$ cat src/rtl/br_resolve_queue.sv
// In-flight conditional-branch queue between decode and execute: checks each resolved
// prediction against its outcome, raises pre_wrong with the fetch redirect PC on a miss.
module br_resolve_queue #(
  parameter int DEPTH  = 4,
  parameter int ADDR_W = 32,
  parameter int CNT_W  = 32
) (
  input  logic                       clk,
  input  logic                       rst_n,
  input  logic                       stall,
  input  logic                       push_valid,
  input  logic                       push_taken,
  input  logic [ADDR_W-1:0]          push_pc,
  input  logic [ADDR_W-1:0]          push_target,
  input  logic                       resolve_valid,
  input  logic                       resolve_taken,
  output logic                       pre_wrong,
  output logic [ADDR_W-1:0]          redirect_pc,
  output logic                       full,
  output logic                       empty,
  output logic [$clog2(DEPTH):0]     occupancy,
  output logic [CNT_W-1:0]           br_count,
  output logic [CNT_W-1:0]           miss_count,
  output logic [1:0]                 err_sticky
);

  localparam int PTR_W = $clog2(DEPTH);
  localparam int OCC_W = PTR_W + 1;

  logic [PTR_W-1:0]  rd_ptr_q, rd_ptr_d, wr_ptr_q, wr_ptr_d;
  logic [OCC_W-1:0]  occ_q, occ_d;
  logic              pre_wrong_q, pre_wrong_d;
  logic [ADDR_W-1:0] redirect_q, redirect_d;
  logic [CNT_W-1:0]  br_cnt_q, br_cnt_d, miss_cnt_q, miss_cnt_d;
  logic [1:0]        err_q, err_d;

  logic              pred_mem [DEPTH];
  logic [ADDR_W-1:0] alt_mem  [DEPTH];

  logic              full_w, empty_w, head_pred, do_pop, miss, do_push, drop, wr_en;
  logic [ADDR_W-1:0] head_alt, alt_pc;

  assign full_w    = (occ_q == OCC_W'(DEPTH));
  assign empty_w   = (occ_q == '0);
  assign head_pred = pred_mem[rd_ptr_q];
  assign head_alt  = alt_mem[rd_ptr_q];

  // A miss squashes everything younger, including a push arriving in the same cycle.
  assign do_pop  = resolve_valid & ~empty_w;
  assign miss    = do_pop & (head_pred != resolve_taken);
  assign do_push = push_valid & ~miss & (~full_w | do_pop);
  assign drop    = push_valid & full_w & ~do_pop;
  assign wr_en   = ~stall & do_push;
  assign alt_pc  = push_taken ? push_pc + ADDR_W'(4) : push_target;

  always_comb begin
    // NOTE: every _d gets its hold value first so no path through this block infers a latch.
    rd_ptr_d    = rd_ptr_q;
    wr_ptr_d    = wr_ptr_q;
    occ_d       = occ_q;
    pre_wrong_d = pre_wrong_q;
    redirect_d  = redirect_q;
    br_cnt_d    = br_cnt_q;
    miss_cnt_d  = miss_cnt_q;
    err_d       = err_q;
    if (!stall) begin
      pre_wrong_d = miss;
      if (miss) redirect_d = head_alt;
      if (do_pop && br_cnt_q != '1)  br_cnt_d   = br_cnt_q + 1'b1;
      if (miss && miss_cnt_q != '1)  miss_cnt_d = miss_cnt_q + 1'b1;
      if (drop)                      err_d[0]   = 1'b1;
      if (resolve_valid && empty_w)  err_d[1]   = 1'b1;
      if (miss) begin
        rd_ptr_d = '0;
        wr_ptr_d = '0;
        occ_d    = '0;
      end else begin
        if (do_push) wr_ptr_d = wr_ptr_q + 1'b1;
        if (do_pop)  rd_ptr_d = rd_ptr_q + 1'b1;
        case ({do_push, do_pop})
          2'b10:   occ_d = occ_q + 1'b1;
          2'b01:   occ_d = occ_q - 1'b1;
          default: occ_d = occ_q;
        endcase
      end
    end
  end

  // NOTE: state registers use non-blocking assignments so every flop samples pre-edge values.
  always_ff @(posedge clk) begin
    if (!rst_n) begin
      rd_ptr_q    <= '0;
      wr_ptr_q    <= '0;
      occ_q       <= '0;
      pre_wrong_q <= 1'b0;
      redirect_q  <= '0;
      br_cnt_q    <= '0;
      miss_cnt_q  <= '0;
      err_q       <= '0;
    end else begin
      rd_ptr_q    <= rd_ptr_d;
      wr_ptr_q    <= wr_ptr_d;
      occ_q       <= occ_d;
      pre_wrong_q <= pre_wrong_d;
      redirect_q  <= redirect_d;
      br_cnt_q    <= br_cnt_d;
      miss_cnt_q  <= miss_cnt_d;
      err_q       <= err_d;
    end
  end

  // NOTE: entry storage is not reset; occupancy alone decides which slots are meaningful.
  always_ff @(posedge clk) begin
    if (rst_n && wr_en) begin
      pred_mem[wr_ptr_q] <= push_taken;
      alt_mem[wr_ptr_q]  <= alt_pc;
    end
  end

  assign pre_wrong   = pre_wrong_q;
  assign redirect_pc = redirect_q;
  assign full        = full_w;
  assign empty       = empty_w;
  assign occupancy   = occ_q;
  assign br_count    = br_cnt_q;
  assign miss_count  = miss_cnt_q;
  assign err_sticky  = err_q;

endmodule
$ cat config.mk
export PLATFORM = asap7
export DESIGN_NAME = br_resolve_queue
export DESIGN_NICKNAME = d
export VERILOG_FILES = /design/src/rtl/br_resolve_queue.sv
export SDC_FILE = /design/constraint.sdc
export NUM_CORES = 1
export LEC_CHECK = 0
export BUFFER_PORTS_ARGS = -buffer_cell BUFx2_ASAP7_75t_R
export CAP_MARGIN = 20
export CORE_UTILIZATION = 50
export CORNER = TC
export CTS_CLUSTER_DIAMETER = 5
export DETAILED_ROUTE_END_ITERATION = 16
export MAX_ROUTING_LAYER = M5
export PLACE_DENSITY = 0.72
export REMOVE_ABC_BUFFERS = 1
export SKIP_LAST_GASP = 1
export SLEW_MARGIN = 0
export SYNTH_ARGS = -nofsm -noshare
export SYNTH_HDL_FRONTEND = slang
export SYNTH_SLANG_ARGS = --single-unit
$ cat constraint.sdc
# times in ps, capacitances in fF
create_clock -name clk -period 1055 [get_ports clk]
set_clock_uncertainty 10 [all_clocks]
set_input_delay 105.5 -clock clk [delete_from_list [all_inputs] [get_ports clk]]
set_output_delay 105.5 -clock clk [all_outputs]
set_load 2 [all_outputs]
==> results of run 1 <==
## stage by stage
step	area (µm²)	util (%)
floorplan	169	-
global placement	186	53.5
detailed placement	186	53.5
CTS	198	56.8
global route	198	56.8
finish	198	56.8
## worst max path at each step
stage	endpoint	slack [ps]	cells after the start
floorplan	flop	406	3
global placement	alt_mem[3][24]$_DFFE_PP_	568	8
detailed placement	alt_mem[3][24]$_DFFE_PP_	563	8
CTS	occupancy[1]$_SDFFE_PN0P_	607	7
global route	occupancy[1]$_SDFFE_PN0P_	584	7
finish	wr_ptr_q[1]$_SDFFE_PN0P_	603	7
## worst max-delay path, stage by stage (launching register included)
cell	delay, ps
DFFHQNx1	67
AND3x1	45
NOR2x1	19
AND2x2	72
NAND2x1	87
BUFx3	60
OA211x2	41
OA21x2	21
## synthesized netlist by cell type
library cell / count / area share (%)
OA31x2: 1 / 0.12
AOI211x1: 3 / 0.30
INVx1: 189 / 4.7
OR5x1: 13 / 0.86
AND4x1: 15 / 0.87
OA22x2: 1 / 0.083
NOR3x1: 5 / 0.46
AOI22x1: 2 / 0.17
XNOR2x2: 32 / 2.9
AO31x2: 2 / 0.27
NAND2x1: 95 / 4.7
AO21x1: 190 / 9.5
BUFx6f: 2 / 0.17
NOR2x1: 83 / 4.1
AND3x1: 48 / 2.4
AOI21x1: 39 / 2.6
OA211x2: 91 / 6.0
OR2x2: 21 / 1.0
DFFHQNx1: 240 / 40
OR4x1: 20 / 1.2
AND5x1: 12 / 0.80
OAI21x1: 30 / 2.0
BUFx2: 91 / 3.8
OA21x2: 57 / 3.3
OR4x2: 5 / 0.33
XOR2x2: 8 / 0.73
AND2x2: 100 / 5.0
OR3x1: 34 / 1.7
## layout make-up
cell class	instances	share of cell area, %
clock buffer	59	5.21
tap	138	2.04
inverter	189	4.18
multi-input combinational	907	45.7
timing repair buffer	183	6.85
clock inverter	11	0.583
sequential	240	35.4
## flip-flops by register name, summed over array words and instances, names as in the netlist, named ones only
name,flops
miss_count,32
redirect_pc,32
alt_mem,128
pred_mem,4
br_count,32
err_sticky,2
pre_wrong,1
wr_ptr_q,2
rd_ptr_q,2
occupancy,3
## cell families after synthesis
logic type             count (synthesis)  synth area share (%)
AO/OA/AOI/OAI                        416                  24.4
XOR/XNOR                              40                  3.65
buffers and inverters                282                  8.65
flip-flops                           240                  39.9
AND/OR/NAND/NOR                      451                  23.5
## routing by layer
metal	vias up	part of all wire [%]	global-route usage (%)
M1	5051	-	-
M2	6667	42	24.4
M3	645	46	19.2
M4	132	8.6	2.40
M5	0	3.4	2.44
M6	0	0	-
M7	-	0	-
## report_power, final
group          internal [W]  switching (W)
Clock              0.000194       0.000114
Sequential         0.000324      0.0000189
Combinational     0.0000614      0.0000547
==> flow_summary.json, run 1 <==
{
  "outcome": "finished with violations",
  "violations": "slew limit",
  "place_congestion": 0.573,
  "cp-start-kind": "flop",
  "cts_setup_buffers": 0,
  "finalSetupViolations": 0,
  "fin_crit_ps": 452,
  "place_inst": 1657,
  "slew_headroom_pct": -2.63,
  "layout_common_cells": "DFFHQNx1, AO21x1, INVx1",
  "ys_ff_latch": 240,
  "viasPerCell": 7.24,
  "power_w": 0.000768,
  "hold_viol": 0,
  "nFillCells": 1898,
  "hold_buffers": 0,
  "drive_gt1_share_pct": 36.0,
  "multi_input_area_um2": 90.4,
  "yosysWarnings": 1,
  "diodes": 0,
  "drt-m2-wl_um": 1520,
  "grt_pass1_wl_um": 5660,
  "die-width_um": 20.7,
  "worstSetupPathType": "flop to flop",
  "reg2reg_slack_ps": 603,
  "seq_area_um2": 70.0,
  "end_kind": "flop",
  "grtUsageTotal_pct": 12.9,
  "power_density_nw_per_um2": 3890,
  "drc": 0,
  "drtPass1Iterations": 3,
  "final_common_cell": "DFFHQNx1",
  "hold_path_class": "input pin to flop",
  "fmax_mhz": 2210,
  "io_buffers": 174,
  "crit_start": "occupancy[0]$_SDFFE_PN0P_",
  "critical_path.reg2reg.endpoint": "wr_ptr_q[1]$_SDFFE_PN0P_",
  "clock_latency_ps": 96,
  "die_h_um": 20.7,
  "post-place-ws_ps": 563,
  "r2r_start": "occupancy[0]$_SDFFE_PN0P_",
  "num_vias": 12500,
  "hold_path_depth": 3,
  "synth_cell_types": 28,
  "htreeDepth": 2,
  "whs_endpoint": "err_sticky[0]$_SDFFE_PN0P_",
  "fin_crit_sh_pct": 42.8,
  "grt_start_max_net_pins": 131,
  "pin_count": 175,
  "cts_resized": 0,
  "cts_buffer_depth": 3,
  "layout.nets": 1630,
  "worst_slew_pin_slew_ps": 328,
  "worst_ep_arrival_time_ps": 522,
  "avgSynthCellArea_um2": 0.123,
  "ant_nets": 0,
  "routed_wl_um": 3600,
  "irDropWorstVdd_uv": 1280,
  "final.setup.worst_slack_ps": 603,
  "worst-path-max-fanout": 36,
  "holdWs_ps": 39.8,
  "hpwl_um": 2320,
  "final_cells": 1727,
  "hold_start": "stall",
  "area_growth_pct": 12.6,
  "detail_route.wl_per_cell_um": 2.08,
  "power_leakage_nw": 193,
  "die_area_um2": 430,
  "first_global_vias": 11500,
  "cts_num_sinks": 240,
  "r2r_cells": 7,
  "netlist_instances": 1429,
  "critPathRequiredTime_ps": 1125,
  "clk_pin_slew_ps": 16,
  "slew_viol_final": 24,
  "rsz0062_at_grt": "false",
  "cts_tree": "done",
  "cts-buffers-inserted": 38,
  "wl_m3_um": 1650,
  "cts-root-buf": "BUFx4",
  "core_um2": 348,
  "first_iter_violations": 304,
  "synthesis.area_um2": 176,
  "ys_seq_area_share_pct": 39.9,
  "cap_viol_max_count": 0,
  "routed-wl-m4_um": 311,
  "gr-total-overflow": 0,
  "rows": 69,
  "initial_core_util_pct": 50.4,
  "tns_ps": 0
}
No activity file was read; power rests on OpenSTA's default activity.
==> run 2: changes to the inputs <==
Clock period 1055 ps to 440 ps, I/O delays scaled along.
==> run 2 against run 1 <==
The run now ends clean. Sequential power is 140% higher. First-iteration DRC count is 7.6% higher. Non-clock buffer count is 43 higher. Highest routed layer unchanged.
==> flow_summary.json, run 2 (same netlist as run 1, synthesis figures left out) <==
{
  "die-width_um": 20.7,
  "cts_resized": 0,
  "max_flop_register": "alt_mem",
  "rsz0062_at_grt": "false",
  "die_h_um": 20.7,
  "num_vias": 12800,
  "critPathRequiredTime_ps": 512,
  "irDropWorstVdd_uv": 2640,
  "largest_reg_flops": 128,
  "cts-buffers-inserted": 38,
  "hold_viol": 0,
  "cts_num_sinks": 240,
  "die_area_um2": 430,
  "layout.nets": 1673,
  "grt_pass1_wl_um": 5740,
  "power_density_nw_per_um2": 9060,
  "nFillCells": 1851,
  "grtUsageTotal_pct": 13.0,
  "hold_path_class": "input pin to flop",
  "worst_slew_pin_slew_ps": 265,
  "hpwl_um": 2390,
  "fin_crit_ps": 421,
  "worstSetupPathType": "flop to flop",
  "routed_wl_um": 3590,
  "clk_pin_slew_ps": 15,
  "htreeDepth": 2,
  "end_kind": "flop",
  "cp_num_buf_inv": 1,
  "final_common_cell": "DFFHQNx1",
  "finalSetupViolations": 0,
  "cp_top_family": "simple AND/OR/NAND/NOR gates",
  "core_um2": 348,
  "slew_headroom_pct": 17.1,
  "outcome": "finished clean",
  "io_buffers": 174,
  "clock_latency_ps": 94,
  "cts-root-buf": "BUFx4",
  "drtPass1Iterations": 4,
  "initial_core_util_pct": 50.4,
  "power_leakage_nw": 198,
  "drc": 0,
  "gr-total-overflow": 0,
  "final_cells": 1769,
  "cpMaxStageDelayCell": "OR5x1",
  "path_cells": "OR4x2, OR4x2, OR5x1, BUFx3, NOR2x1, AND4x1, AND5x1, AO21x1",
  "first_iter_violations": 327,
  "first_global_vias": 11800,
  "cpMostUsedCell": "OR4x2",
  "drive_gt1_share_pct": 37.6,
  "area_growth_pct": 14.7,
  "slew_viol_final": 0,
  "cts_setup_buffers": 0,
  "cap_viol_max_count": 0,
  "cts_buffer_depth": 3,
  "pin_count": 175,
  "cp-start-kind": "flop",
  "cts_tree": "done",
  "rows": 69,
  "viasPerCell": 7.22,
  "worst-path-max-fanout": 7,
  "detail_route.wl_per_cell_um": 2.03,
  "fmax_mhz": 2380,
  "fin_crit_sh_pct": 95.6,
  "holdWs_ps": 4.08,
  "place_inst": 1673,
  "cpPeakStageDelay_ps": 64,
  "place_congestion": 0.594,
  "ant_nets": 0,
  "layout_common_cells": "DFFHQNx1, BUFx2, AO21x1",
  "grt_start_max_net_pins": 131,
  "diodes": 0,
  "worst_ep_arrival_time_ps": 493
}
## run 2: cell types whose count changed in the layout (fill, tap and decap cells not counted), moves of 2 or more
cell | previous run | this run
BUFx2 | 181 | 204
BUFx3 | 8 | 19
BUFx4f | 6 | 3
BUFx6f | 1 | 4
BUFx8 | 33 | 36
BUFx10 | 3 | 5
BUFx24 | 5 | 3
CKINVDCx6p67 | 0 | 2
## run 2: area by class of cell
class | count | area (µm²) | area share, %
clock buffer | 53 | 9.30 | 4.62
clock inverter | 16 | 2.14 | 1.06
inverter | 189 | 8.27 | 4.10
multi-input combinational | 907 | 90.4 | 44.9
sequential | 240 | 70.0 | 34.8
tap | 138 | 4.02 | 2.00
timing repair buffer | 226 | 17.3 | 8.59
## run 2: report_power, final
group | switching (W) | internal [W]
Combinational | 0.000134 | 0.000152
Sequential | 0.0000455 | 0.000777
Clock | 0.000286 | 0.000431
## run 2: path summary, 6_finish.rpt
check / from / to / slack [ps] / depth (start not counted)
worst max register to register: miss_count[2]$_SDFFE_PN0P_ / miss_count[22]$_SDFFE_PN0P_ / 19 / 8
worst max-delay path: miss_count[2]$_SDFFE_PN0P_ / miss_count[22]$_SDFFE_PN0P_ / 19 / 8
worst min-delay path: push_target[25] / alt_mem[0][25]$_DFFE_PP_ / 4 / 5
worst min register to register: alt_mem[2][20]$_DFFE_PP_ / alt_mem[2][20]$_DFFE_PP_ / 45 / 1
## run 2: what timing repair did
item,in CTS,in global routing
hold buffers,18,9
endpoints found under the setup margin,0,0
endpoints found under the hold margin,37,18
## run 2: per-stage QoR
stage / TNS (ps) / area, µm² / setup WS [ps] / total power [W] / utilization [%]
after global placement: 0 / 188 / 23.5 / 0.00112 / 54.0
after CTS: 0 / 201 / 21.4 / 0.00183 / 57.7
after global routing: 0 / 201 / 13.9 / 0.00187 / 57.9
final: 0 / 201 / 19.2 / 0.00183 / 57.9
after floorplan: -7227 / 169 / -209 / 0.00107 / -
after detailed placement: 0 / 188 / 19.0 / 0.00112 / 54.0
## run 2: worst min-delay path: cells and delay by family
family	cells	cell delay, ps
AO/OA/AOI/OAI	3	53
AND/OR/NAND/NOR	1	9
buffers and inverters	1	16
## run 2: layer usage
layer	vias up	wire length (µm)	GRT usage (%)
M3	637	1650	19.3
M2	6876	1520	25.0
M6	0	0	-
M5	0	102	2.14
M4	119	307	2.35
M1	5136	-	-
M7	-	0	-
==> run 3: changes to the inputs <==
Settings changed: CELL_PAD_IN_SITES_DETAIL_PLACEMENT set to 2, CELL_PAD_IN_SITES_GLOBAL_PLACEMENT set to 2, CORE_UTILIZATION 50 to 38, PLACE_DENSITY 0.72 to unset, PLACE_DENSITY_LB_ADDON set to 0.1.
==> run 3 against run 2 <==
Sequential share of layout area shrank 1.2 points. Worst hold slack lost 0.69 ps. Maximum frequency shrank 1.3%. Clock-buffer cell count grew 8. Critical endpoint is now miss_count[23]$_SDFFE_PN0P_.
==> flow_summary.json, run 3 (same netlist as run 1, synthesis figures left out) <==
{
  "internal-power_w": 0.00173,
  "worst_slew_pin_slew_ps": 245,
  "cts_tree": "done",
  "p_sw_w": 0.000548,
  "power_leakage_nw": 212,
  "die-width_um": 23.5,
  "final_common_cell": "DFFHQNx1",
  "die_area_um2": 552,
  "initial_core_util_pct": 38.4,
  "rsz0062_at_grt": "false",
  "first_global_vias": 12900,
  "r2r_cells": 7,
  "clk_pin_slew_ps": 13,
  "routed-wl-m4_um": 259,
  "r2r_start": "miss_count[3]$_SDFFE_PN0P_",
  "p_comb_share_pct": 12.6,
  "detail_route.wl_per_cell_um": 2.42,
  "grt_pass1_wl_um": 6810,
  "core_um2": 457,
  "max_flop_register": "alt_mem",
  "gr-total-overflow": 0,
  "cts-buffers-inserted": 42,
  "grt_start_max_net_pins": 97,
  "worstSetupEndpoint": "miss_count[23]$_SDFFE_PN0P_",
  "routed_wl_um": 4330,
  "diodes": 0,
  "cts_buffer_depth": 3,
  "tns_ps": 0,
  "cts_resized": 0,
  "outcome": "finished clean",
  "layout.nets": 1673,
  "final_cells": 1791,
  "place_congestion": 0.569,
  "die_h_um": 23.5,
  "hold_path_class": "input pin to flop",
  "rows": 79,
  "num_vias": 12800,
  "grtUsageTotal_pct": 12.4,
  "first_iter_violations": 197,
  "cap_viol_max_count": 0,
  "critPathRequiredTime_ps": 516,
  "clock_latency_ps": 95,
  "worst-path-max-fanout": 15,
  "viasPerCell": 7.13,
  "power_density_nw_per_um2": 10900,
  "drive_gt1_share_pct": 37.7,
  "worst_ep_arrival_time_ps": 503,
  "layout_common_cells": "DFFHQNx1, AO21x1, BUFx2",
  "fin_crit_ps": 426,
  "largest_reg_flops": 128,
  "cp-start-kind": "flop",
  "irDropWorstVdd_uv": 4670,
  "m2_usage_pct": 22.8,
  "grtUsagem3_pct": 18.9,
  "critical_path.reg2reg.endpoint": "miss_count[23]$_SDFFE_PN0P_",
  "hpwl_um": 2900,
  "drtPass1Iterations": 4,
  "hold_viol": 0,
  "switching_share_pct": 24.1,
  "pin_count": 175,
  "crit_start": "miss_count[3]$_SDFFE_PN0P_",
  "use_m4_pct": 2.27,
  "ant_nets": 0,
  "drc": 0,
  "wl_m3_um": 2030,
  "clkPwrFrac_pct": 50.9,
  "htreeDepth": 2,
  "cts-root-buf": "BUFx8",
  "cts_setup_buffers": 0,
  "fmax_mhz": 2350,
  "cts_num_sinks": 240,
  "end_kind": "flop",
  "fin_crit_sh_pct": 96.9,
  "area_growth_pct": 18.8,
  "grt.busiest_layer": "M2",
  "worstSetupPathType": "flop to flop",
  "slew_viol_final": 0,
  "slew_headroom_pct": 23.4,
  "io_buffers": 174,
  "pwr-share-seq_pct": 36.4,
  "drt-m2-wl_um": 1920,
  "finalSetupViolations": 0,
  "place_inst": 1703,
  "reg2reg_slack_ps": 14
}
## run 3: changes by cell type in the layout (fill, tap and decap cells not counted), sizes merged
cell,change
BUF,+4
CKINVDC,-2
## run 3: per-stage QoR
| step | instance area, µm² | setup WS (ps) | util (%) | hold slack [ps] | total power (W) |
|---|---|---|---|---|---|
| final | 209 | 13.8 | 45.6 | 3.39 | 0.00228 |
| after global routing | 209 | 5.62 | 45.6 | 1.78 | 0.00234 |
| after CTS | 209 | 11.2 | 45.6 | 0.538 | 0.00229 |
| after detailed placement | 189 | 13.7 | 41.4 | 44.7 | 0.00113 |
| after global placement | 189 | 19.6 | 41.4 | 43.4 | 0.00113 |
| after floorplan | 169 | -209 | - | 34.5 | 0.00107 |
## run 3: cell type report
class,instances,area (µm²)
Fill cell,2942,249
Sequential cell,240,70.0
Timing Repair Buffer,222,17.2
Clock inverter,14,1.66
Inverter,189,8.27
Multi-Input combinational cell,907,90.4
Tap cell,158,4.61
Clock buffer,61,16.4
## run 3: power by group through the flow
| stage | sequential, W | combinational (W) | clock [W] |
|---|---|---|---|
| finish | 0.000830 | 0.000288 | 0.00116 |
| global placement | 0.000845 | 0.000284 | 0 |
| CTS | 0.000831 | 0.000290 | 0.00117 |
| detailed placement | 0.000846 | 0.000286 | 0 |
| global route | 0.000834 | 0.000306 | 0.00120 |
| floorplan | 0.000845 | 0.000223 | 0 |
## run 3: worst min-delay path by stage
stage                                    start                     endpoint  depth (start not counted)  slack [ps]
global placement    err_sticky[0]$_SDFFE_PN0P_   err_sticky[0]$_SDFFE_PN0P_                          1          43
finish                          push_target[3]      alt_mem[1][3]$_DFFE_PP_                          5           3
global route                    push_target[2]      alt_mem[3][2]$_DFFE_PP_                          5           2
detailed placement  err_sticky[0]$_SDFFE_PN0P_   err_sticky[0]$_SDFFE_PN0P_                          1          45
CTS                            push_target[22]     alt_mem[2][22]$_DFFE_PP_                          5         0.5
floorplan                                rst_n  miss_count[26]$_SDFFE_PN0P_                          2          34
## run 3: critical path: stages, from the launching register on
cell and delay, ps:
DFFHQNx1 60, OR4x2 56, OR4x2 49, OR5x1 70
OR2x2 32, OR4x2 69, OR4x1 45, AO21x1 22
## run 3: routing by layer
layer | vias to the layer above | share of wire (%)
M1 | 5138 | -
M2 | 7060 | 44
M3 | 441 | 47
M4 | 137 | 6.0
M5 | 0 | 2.9
M6 | 0 | 0
M7 | - | 0
## run 3: repair_timing
action	in CTS	in global routing
hold buffers	13	0
setup endpoints to repair	0	0
endpoints found under the hold margin	24	0
